===== src/rtl/deskew_pkg.sv =====
// Shared types and constants for the deskew address path: scan FSM encoding
// and widths common to the scan controller and skew_acc.
package deskew_pkg;

    typedef enum logic [1:0] {
        ST_IDLE = 2'd0,
        ST_CLR  = 2'd1,
        ST_RUN  = 2'd2,
        ST_DONE = 2'd3
    } scan_state_e;

    localparam int DEF_X_W = 8;
    localparam int DEF_Y_W = 10;
    localparam int ACC_W   = 24;

    // True when a counter sits on the last index of a non-empty range.
    function automatic logic at_last(input logic [15:0] idx, input logic [15:0] size);
        return (idx == (size - 16'd1));
    endfunction

endpackage


===== src/rtl/deskew_scan_ctrl.sv =====
// Raster-order scan sequencer for skew_acc: walks x across each line and y down
// the frame, pacing beats with addr_valid/addr_ready and advancing the accumulator per line.
module deskew_scan_ctrl
    import deskew_pkg::*;
#(
    parameter int X_W = DEF_X_W,
    parameter int Y_W = DEF_Y_W
) (
    input  logic           clk,
    input  logic           rst_n,
    input  logic           start,
    input  logic           abort,
    input  logic [X_W-1:0] img_width,
    input  logic [Y_W-1:0] img_height,
    output logic [X_W-1:0] x_out,
    output logic           acc_en,
    output logic           acc_sclr,
    output logic [Y_W-1:0] line_idx,
    output logic           addr_valid,
    input  logic           addr_ready,
    output logic           busy,
    output logic           done,
    output scan_state_e    dbg_state
);

    // Handshake: a beat transfers on any rising edge where addr_valid and
    // addr_ready are both high; addr_valid never drops until that happens.

    scan_state_e    state_q, state_d;
    logic [X_W-1:0] x_q, x_d;
    logic [Y_W-1:0] line_q, line_d;
    logic [X_W-1:0] width_q, width_d;
    logic [Y_W-1:0] height_q, height_d;
    logic           sclr_q, sclr_d;
    logic           valid_q, valid_d;
    logic           busy_q, busy_d;
    logic           done_q, done_d;
    logic           hs;
    logic           last_col;
    logic           last_line;

    always_comb begin
        state_d   = state_q;
        x_d       = x_q;
        line_d    = line_q;
        width_d   = width_q;
        height_d  = height_q;
        sclr_d    = 1'b0;
        valid_d   = 1'b0;
        busy_d    = 1'b0;
        done_d    = 1'b0;
        acc_en    = 1'b0;
        hs        = (state_q == ST_RUN) && valid_q && addr_ready && !abort;
        last_col  = at_last(16'(x_q), 16'(width_q));
        last_line = at_last(16'(line_q), 16'(height_q));

        if (abort) begin
            // Any in-flight beat is dropped; the accumulator is cleared next cycle.
            state_d = ST_IDLE;
            x_d     = '0;
            line_d  = '0;
            sclr_d  = 1'b1;
        end else begin
            case (state_q)
                ST_IDLE: begin
                    if (start) begin
                        width_d  = img_width;
                        height_d = img_height;
                        x_d      = '0;
                        line_d   = '0;
                        sclr_d   = 1'b1;
                        busy_d   = 1'b1;
                        state_d  = ST_CLR;
                    end
                end
                ST_CLR: begin
                    if ((width_q != '0) && (height_q != '0)) begin
                        valid_d = 1'b1;
                        busy_d  = 1'b1;
                        state_d = ST_RUN;
                    end else begin
                        done_d  = 1'b1;
                        state_d = ST_DONE;
                    end
                end
                ST_RUN: begin
                    valid_d = 1'b1;
                    busy_d  = 1'b1;
                    if (hs) begin
                        if (!last_col) begin
                            x_d = x_q + X_W'(1);
                        end else if (!last_line) begin
                            // Advance skew_acc at this edge so the new line's first beat sees it.
                            acc_en = 1'b1;
                            x_d    = '0;
                            line_d = line_q + Y_W'(1);
                        end else begin
                            valid_d = 1'b0;
                            busy_d  = 1'b0;
                            done_d  = 1'b1;
                            state_d = ST_DONE;
                        end
                    end
                end
                ST_DONE: begin
                    state_d = ST_IDLE;
                end
                default: begin
                    state_d = ST_IDLE;
                end
            endcase
        end
    end

    always_ff @(posedge clk) begin
        if (!rst_n) begin
            state_q  <= ST_IDLE;
            x_q      <= '0;
            line_q   <= '0;
            width_q  <= '0;
            height_q <= '0;
            sclr_q   <= 1'b0;
            valid_q  <= 1'b0;
            busy_q   <= 1'b0;
            done_q   <= 1'b0;
        end else begin
            state_q  <= state_d;
            x_q      <= x_d;
            line_q   <= line_d;
            width_q  <= width_d;
            height_q <= height_d;
            sclr_q   <= sclr_d;
            valid_q  <= valid_d;
            busy_q   <= busy_d;
            done_q   <= done_d;
        end
    end

    assign x_out      = x_q;
    assign line_idx   = line_q;
    assign acc_sclr   = sclr_q;
    assign addr_valid = valid_q;
    assign busy       = busy_q;
    assign done       = done_q;
    assign dbg_state  = state_q;

endmodule


===== config.mk =====
export PLATFORM = asap7
export DESIGN_NAME = deskew_scan_ctrl
export DESIGN_NICKNAME = d
export VERILOG_FILES = /design/src/rtl/deskew_pkg.sv /design/src/rtl/deskew_scan_ctrl.sv
export SDC_FILE = /design/constraint.sdc
export NUM_CORES = 1
export LEC_CHECK = 0
export BUFFER_PORTS_ARGS = -buffer_cell BUFx2_ASAP7_75t_R
export CORE_ASPECT_RATIO = 0.5
export CORE_MARGIN = 1
export CORE_UTILIZATION = 60
export CORNER = WC
export CTS_BUF_LIST = BUFx8_ASAP7_75t_R
export CTS_CLUSTER_SIZE = 8
export DETAILED_ROUTE_END_ITERATION = 12
export PLACE_DENSITY = 0.82
export SETUP_SLACK_MARGIN = 20.0
export SYNTH_ARGS = -nofsm -noshare
export SYNTH_HDL_FRONTEND = slang
export SYNTH_SLANG_ARGS = --single-unit

===== constraint.sdc =====
# times in ps, capacitances in fF
create_clock -name clk -period 700 [get_ports clk]
set_input_delay 35 -clock clk [delete_from_list [all_inputs] [get_ports clk]]
set_output_delay 35 -clock clk [all_outputs]
set_load 2 [all_outputs]

==> flow_summary.ini, run 1 <==
[synthesis]
yosysWarningCount = 1
syn_area_um2 = 43.9
synth_flop_cell = DFFHQNx1
postSynthCellCount = 343
ys_seq_area_frac = 0.279
async_flop_share = 0
synth_fp_nets = 366
postSynthAreaPerCell_um2 = 0.128
synth_cell_types = 39
synth-seq-cells = 42

[power_and_ir_drop]
switching_share = 0.273
p_seq_frac = 0.470
power.internal_w = 0.0000947
peakVddDrop_mv = 1.45
powerDensity_nw_per_um2 = 2850
p_leak_nw = 575
comb_power_share = 0.231
power_switching_w = 0.0000358
clock_power_share = 0.299

[clock_tree]
clock_latency_ps = 69
cts_setup_buffers = 0
cts_sinks = 42
cts_hold_buf = 0
cts_max_level = 2
clk_path_buf_depth = 2
root_buffer = BUFx8
cts_tree = built
clk_pin_slew_ps = 25
ctsResizeCount = 0
cts_buffers = 5

[placement]
dp_cells = 393
port_buffers = 47
place_congestion = 0.517
dpl.hpwl_um = 614

[sta]
slew_viol_final = 0
clock.fmax_mhz = 1600
finalSetupViolCount = 0
fin_worst_hold_slack_ps = 7.01
rsz0062_at_grt = no
tns_ps = 0
relSlewSlack = 0.422
period_needed_ps = 624
hold_viol = 0
period_share = 0.891
skew_ps = 3.91
tightest_slew_ps = 185

[global_routing]
track_usage = 0.0888
gr-total-overflow = 0
grt_pass1_vias = 2998
grt_pass1_wl_mm = 1.31
grt_max_degree = 31

[setup_path]
worstPathRequired_ps = 665
end_kind = output pin
crit_path_start_kind = flip-flop
arrival_ps = 589
path_class = reg2out
worst_r2r_endpoint = line_idx[3]$_SDFFE_PP0P_
crit_slowest_cell = DFFHQNx1
reg2reg_from = width_q[1]$_SDFFE_PN0P_
cp_slowest_stage_delay_ps = 104
worstPathCellList = AND4x1 > AND2x4 > AND5x2 > OA211x2 > AND3x1 > INVx1 > NOR2x1 > BUFx2
r2r_cells = 7
rrSetupSlack_ps = 89
cp_max_fo = 10

[die]
die_h_um = 8.05
rows = 22
dieArea_um2 = 113
fp.dieW_um = 14.1
io_pins = 48
core-area_um2 = 71.5
start_util = 0.613

[min_path]
hp-class = in2reg
hold_end = acc_sclr$_SDFF_PN0_
worstHoldStart = abort
whs_path_depth = 2

[detailed_routing]
wirelength_um = 800
viasPerCell = 7.55
vias = 3028
wl_per_cell_um = 2.00
initialDrtViolationCount = 87
remaining_drc_errors = 0
route.antenna.remaining_nets = 0
drtPass1Iterations = 2

[final_layout]
num_antenna_cells = 0
finish.net_count = 379
layout-drive-gt1-share = 0.434
layout.cells.non_filler = 401
area_growth_pct = 4.82

[outcome]
status = finished clean

[job]
drv_cap = 0
power by group through the flow:
| stage | Clock, W | Sequential [W] | Combinational [W] |
|---|---|---|---|
| finish | 0.0000392 | 0.0000616 | 0.0000303 |
| global route | 0.0000412 | 0.0000618 | 0.0000316 |
| CTS | 0.0000394 | 0.0000616 | 0.0000302 |
| detailed placement | 0 | 0.0000635 | 0.0000301 |
| global placement | 0 | 0.0000634 | 0.0000294 |
| floorplan | 0 | 0.0000629 | 0.0000289 |
kinds of logic (layout without fill, tap and decap cells):
group,Yosys count,in the layout,synth area share
and+or+nand+nor,115,115,0.252
AOI/OAI and AO/OA,85,85,0.261
xor gates and xnor gates,23,23,0.0844
buffers and inverters,78,92,0.124
DFF,42,42,0.279
cell usage after synthesis, types with 2 or more instances:
cell type	number	area, um^2
BUFx3	4	0.350
AO21x1	11	0.962
OAI21x1	9	1.05
NOR2x1	4	0.350
BUFx5	2	0.233
BUFx2	30	2.19
OA21x2	6	0.612
NAND2x1	34	2.97
AOI21x1	6	0.700
AO32x1	2	0.233
OR5x1	7	0.816
AND2x2	13	1.14
XOR2x2	14	2.25
BUFx4f	3	0.350
INVx1	29	1.27
OR4x1	4	0.408
OA31x2	10	2.19
AO211x2	2	0.467
NOR3x1	2	0.321
AND3x1	15	1.31
DFFHQNx1	42	12.2
OR3x1	15	1.31
OA211x2	26	3.03
AND4x1	7	0.714
OR2x2	7	0.612
OR4x2	2	0.233
XNOR2x2	8	1.28
BUFx6f	5	0.729
OAI22x1	9	1.31
AO31x2	3	0.700
INVx2	4	0.233
cell usage in the layout (no fill, tap or decap), types with 2 or more instances in the layout:
cell and instances:
AO211x2 2, INVx3 2, OR2x2 7, NOR3x1 2
OR5x1 7, OAI21x1 9, OR4x1 4, OR4x2 2
AND2x2 13, OA21x2 6, INVx1 31, OA31x2 10
OAI22x1 9, BUFx8 5, INVx2 4, OR3x1 15
AOI21x1 6, AO31x2 3, AND3x1 15, AO32x1 2
DFFHQNx1 42, AO21x1 11, XNOR2x2 8, XOR2x2 14
NOR2x1 4, AND4x1 7, OA211x2 26, NAND2x1 34
BUFx2 50
through the flow:
stage	setup WS [ps]	cell area, um^2	util	power (W)
4_1_cts	76.3	46.0	0.643	0.000131
6_report	76.1	46.0	0.643	0.000131
2_1_floorplan	167	43.9	-	0.0000918
5_1_grt	54.4	46.0	0.643	0.000134
3_5_place_dp	96.2	44.9	0.628	0.0000936
3_3_place_gp	111	44.9	0.628	0.0000928
worst max-delay path by stage:
stage,startpoint,end,slack (ps)
final,width_q[1]$_SDFFE_PN0P_,acc_en,76
after global routing,width_q[1]$_SDFFE_PN0P_,acc_en,54
after CTS,width_q[1]$_SDFFE_PN0P_,acc_en,76
after floorplan,x_out[3]$_SDFFE_PP0P_,x_out[4]$_SDFFE_PP0P_,167
after detailed placement,width_q[1]$_SDFFE_PN0P_,line_idx[5]$_SDFFE_PP0P_,96
after global placement,width_q[1]$_SDFFE_PN0P_,line_idx[5]$_SDFFE_PP0P_,111
state kept, by name, summed over array words and instances (netlist names):
name and count:
height_q 10, line_idx 10, width_q 8, x_out 8
dbg_state 2, acc_sclr 1, addr_valid 1, busy 1
done 1
worst max-delay path: cells and delay by family (launching register included):
kind,cells,cell delay [ps]
flops,1,104
simple gates,5,284
compound gates,1,74
buf+inv,2,55
metal layers:
layer / vias up / wire length [um] / track usage
M3: 186 / 395 / 0.183
M4: 45 / 79 / 0.0265
M5: 0 / 42 / 0.0353
M2: 1596 / 282 / 0.188
M7: - / 0 / 0
M1: 1201 / - / -
M6: 0 / 0 / 0
final cells by class:
cell class / count / area [um^2]
well taps: 44 / 1.28
inverters: 34 / 1.57
clock buffers: 5 / 0.875
repair buffers: 50 / 3.65
clock inverters: 3 / 0.160
fillers: 358 / 25.6
flip-flops and latches: 42 / 12.2
multi-input cells: 223 / 26.2
(Power assumes the default switching activity.)
==> run 2: changes to the inputs <==
SLEW_MARGIN = 25   (was unset)
clock period = 720 ps   (was 700 ps; I/O delays follow)
==> run 2 against run 1 <==
Combinational power fell by 3%. Via count shrank 1.0%. Non-clock buffer count is the same. Clock skew rose by 0.32 ps. Global-route usage fell by 0.28 points. Worst setup slack gained 23 ps. Power grew 4.7%. Register-to-register slack better by 21 ps. Count of clock-buffer cells in the layout is 3 higher. Die area unchanged. Sequential power fell by 3%. Critical path depth is the same. Critical path type unchanged. Critical endpoint unchanged.
==> flow_summary.ini, run 2 (synthesized netlist as in run 1, its figures left out) <==
[sta]
finalSetupViolCount = 0
rsz0062_at_grt = no
period_needed_ps = 621
hold_viol = 0
period_share = 0.862
skew_ps = 4.23
slew_viol_final = 0
tns_ps = 0
tightest_slew_ps = 186
clock.fmax_mhz = 1610
relSlewSlack = 0.419

[placement]
dp_cells = 393
dpl.hpwl_um = 599
place_congestion = 0.517
port_buffers = 47

[detailed_routing]
remaining_drc_errors = 0
wl_m4_um = 56
wirelength_um = 779
viasPerCell = 7.47
routed-wl-m3_um = 388
wl_per_cell_um = 1.94
vias = 2997
drtPass1Iterations = 2
route.antenna.remaining_nets = 0
initialDrtViolationCount = 58
wl_m2_um = 289

[die]
dieArea_um2 = 113
core-area_um2 = 71.5
die_h_um = 8.05
fp.dieW_um = 14.1
io_pins = 48
rows = 22
start_util = 0.613

[clock_tree]
clk_path_buf_depth = 2
cts_max_level = 2
cts_setup_buffers = 0
cts_buffers = 5
cts_hold_buf = 0
ctsResizeCount = 0
root_buffer = BUFx8
cts_tree = built
cts_sinks = 42
clock_latency_ps = 70
clk_pin_slew_ps = 24

[global_routing]
grt_pass1_wl_mm = 1.27
gr-total-overflow = 0
busiest_layer = M3
gr-usage-m4 = 0.0255
grt.m3_usage = 0.178
track_usage = 0.0860
grt_max_degree = 31
grt_use_m2 = 0.177
grt_pass1_vias = 2933

[job]
drv_cap = 0

[min_path]
worstHoldStart = abort
hold_end = acc_sclr$_SDFF_PN0_
hp-class = in2reg
whs_path_depth = 2

[setup_path]
worstPathCellList = AND4x1 > AND2x4 > AND5x2 > OA211x2 > AND3x1 > INVx1 > NOR2x1 > BUFx2
arrival_ps = 585
r2r_cells = 7
path_class = reg2out
worst_r2r_endpoint = line_idx[9]$_SDFFE_PP0P_
rrSetupSlack_ps = 110
reg2reg_from = width_q[1]$_SDFFE_PN0P_
crit_slowest_cell = DFFHQNx1
end_kind = output pin
cp_max_fo = 10
crit_path_start_kind = flip-flop
worstPathRequired_ps = 684
cp_slowest_stage_delay_ps = 103

[power_and_ir_drop]
peakVddDrop_mv = 1.41
p_leak_nw = 583
total_power_w = 0.000137
powerDensity_nw_per_um2 = 2960

[final_layout]
finish.net_count = 379
post-route-util = 0.648
n_fill_cell = 360
layout-drive-gt1-share = 0.440
layout.cells.most_common = BUFx2
area_growth_pct = 5.65
layout.cells.non_filler = 401
multi_input_area_um2 = 26.2
layout_common_cells = BUFx2, DFFHQNx1, NAND2x1
num_antenna_cells = 0
regArea_um2 = 12.2

[outcome]
status = finished clean
## run 2: cell types whose count changed in the layout (fill, tap and decap cells not counted)
cell and change:
INVx1 -2, BUFx8 +3, INVx3 -1
## run 2: per-stage QoR
stage | hold slack [ps] | worst slack [ps] | instance area [um^2]
6_report | 8.03 | 99.0 | 46.3
5_1_grt | 6.11 | 78.2 | 46.3
2_1_floorplan | 53.2 | 187 | 43.9
3_3_place_gp | 81.6 | 131 | 44.9
4_1_cts | 7.92 | 98.8 | 46.3
3_5_place_dp | 83.4 | 117 | 44.9
## run 2: how the worst max path moves through the flow
| stage | start | to | slack, ps | depth (start not counted) |
|---|---|---|---|---|
| 2_1_floorplan | x_out[3]$_SDFFE_PP0P_ | x_out[4]$_SDFFE_PP0P_ | 187 | 9 |
| 3_3_place_gp | width_q[1]$_SDFFE_PN0P_ | line_idx[5]$_SDFFE_PP0P_ | 131 | 7 |
| 3_5_place_dp | width_q[1]$_SDFFE_PN0P_ | line_idx[9]$_SDFFE_PP0P_ | 117 | 7 |
| 4_1_cts | width_q[1]$_SDFFE_PN0P_ | acc_en | 99 | 8 |
| 5_1_grt | width_q[1]$_SDFFE_PN0P_ | acc_en | 78 | 8 |
| 6_report | width_q[1]$_SDFFE_PN0P_ | acc_en | 99 | 8 |
## run 2: power by group
group | total (W) | switching (W) | internal (W) | leakage [nW]
logic | 0.0000294 | 0.0000132 | 0.0000157 | 446
clock network | 0.0000480 | 0.0000186 | 0.0000294 | 26.4
registers | 0.0000599 | 0.00000276 | 0.0000570 | 110
total | 0.000137 | 0.0000346 | 0.000102 | 583
## run 2: critical path: cells and delay by family (launching register included)
kind	cells	cell delay [ps]
flops	1	103
buf+inv	2	54
compound gates	1	74
simple gates	5	283
## run 2: final cells by class
cell class,count,area share
sequential,42,0.264
multi-input combinational,223,0.565
inverter,34,0.0340
clock buffer,8,0.0302
tap,44,0.0277
timing repair buffer,50,0.0787
## run 2: routing by layer
layer	up-vias	share of wire
M7	-	0
M6	0	0
M5	0	0.056
M4	48	0.072
M3	155	0.50
M2	1593	0.37
M1	1201	-
==> run 3: changes to the inputs <==
CORE_UTILIZATION = 55   (was 60)
PLACE_DENSITY = 0.76   (was 0.82)
==> run 3 against run 2 <==
Global-route usage fell by 0.34 points. Sequential power about the same. Combinational power about the same. Non-clock buffer count is the same. Critical path type unchanged. Largest power group unchanged.
==> flow_summary.ini, run 3 (synthesized netlist as in run 1, its figures left out) <==
[power_and_ir_drop]
total_power_w = 0.000127
p_leak_nw = 575
powerDensity_nw_per_um2 = 2770
peakVddDrop_mv = 1.50

[final_layout]
finish.net_count = 379
regArea_um2 = 12.2
post-route-util = 0.589
n_fill_cell = 406
area_growth_pct = 4.95
layout.cells.most_common = BUFx2
multi_input_area_um2 = 26.2
layout.cells.non_filler = 403
layout_common_cells = BUFx2, DFFHQNx1, NAND2x1
layout-drive-gt1-share = 0.434
num_antenna_cells = 0

[detailed_routing]
viasPerCell = 7.62
route.antenna.remaining_nets = 0
wirelength_um = 803
wl_per_cell_um = 1.99
vias = 3070
remaining_drc_errors = 0
drtPass1Iterations = 4
initialDrtViolationCount = 50

[clock_tree]
cts_setup_buffers = 0
cts_max_level = 2
clock_latency_ps = 69
cts_buffers = 5
clk_path_buf_depth = 2
cts_hold_buf = 0
ctsResizeCount = 0
cts_sinks = 42
clk_pin_slew_ps = 24
root_buffer = BUFx8
cts_tree = built

[sta]
finalSetupViolCount = 0
tns_ps = 0
period_needed_ps = 619
relSlewSlack = 0.414
period_share = 0.860
slew_viol_final = 0
tightest_slew_ps = 187
clock.fmax_mhz = 1620
rsz0062_at_grt = no
hold_viol = 0
fin_worst_hold_slack_ps = 7.61
skew_ps = 3.70

[die]
core-area_um2 = 78.1
die_h_um = 8.31
rows = 23
dieArea_um2 = 122
io_pins = 48
fp.dieW_um = 14.6
start_util = 0.561

[placement]
dpl.hpwl_um = 615
place_congestion = 0.511
port_buffers = 47
dp_cells = 395

[global_routing]
grt_max_degree = 31
gr-total-overflow = 0
grt_pass1_wl_mm = 1.29
grt.m3_usage = 0.175
busiest_layer = M3
grt_pass1_vias = 2974
grt_use_m2 = 0.167
track_usage = 0.0826
gr-usage-m4 = 0.0263

[setup_path]
rrSetupSlack_ps = 111
end_kind = output pin
arrival_ps = 583
worstPathRequired_ps = 684
path_class = reg2out
r2r_cells = 7
cp_max_fo = 10
crit_path_start_kind = flip-flop

[min_path]
whs_path_depth = 2
hp-class = in2reg

[job]
drv_cap = 0

[outcome]
status = finished clean
## run 3: cell count changes in the layout (fill, tap and decap cells not counted)
cell,before,now
BUFx8,8,5
INVx1,29,31
INVx3,1,2
## run 3: critical path, stage by stage, from the launching register on
cell,delay [ps]
DFFHQNx1,102
AND4x1,99
AND2x4,45
AND5x2,61
OA211x2,74
AND3x1,61
INVx1,20
NOR2x1,17
BUFx2,34
## run 3: cell type report
cell class                      count  area share
Multi-Input combinational cell    223       0.569
Sequential cell                    42       0.266
Timing Repair Buffer               50      0.0792
Inverter                           34      0.0342
Tap cell                           46      0.0291
Clock buffer                        5      0.0190
Clock inverter                      3     0.00348
## run 3: worst paths after layout
kind / start / endpoint
setup / recovery: width_q[1]$_SDFFE_PN0P_ / acc_en
hold / removal: abort / acc_sclr$_SDFF_PN0_
setup reg to reg: width_q[1]$_SDFFE_PN0P_ / line_idx[5]$_SDFFE_PP0P_
hold reg to reg: line_idx[9]$_SDFFE_PP0P_ / line_idx[9]$_SDFFE_PP0P_
## run 3: report_power, final
group          switching, W  leakage (nW)  internal, W
clock             0.0000188          18.3    0.0000194
sequential       0.00000276           110    0.0000570
combinational     0.0000131           446    0.0000157
## run 3: layer usage
metal | vias to the layer above | wire length, um
M6 | 0 | 0
M7 | - | 0
M1 | 1201 | -
M5 | 0 | 43
M3 | 149 | 399
M4 | 45 | 64
M2 | 1675 | 296
## run 3: per-stage QoR
step	setup WS, ps	cell area (um^2)
2_1_floorplan	187	43.9
3_3_place_gp	131	45.0
3_5_place_dp	116	45.0
4_1_cts	101	46.0
5_1_grt	81.3	46.0
6_report	101	46.0
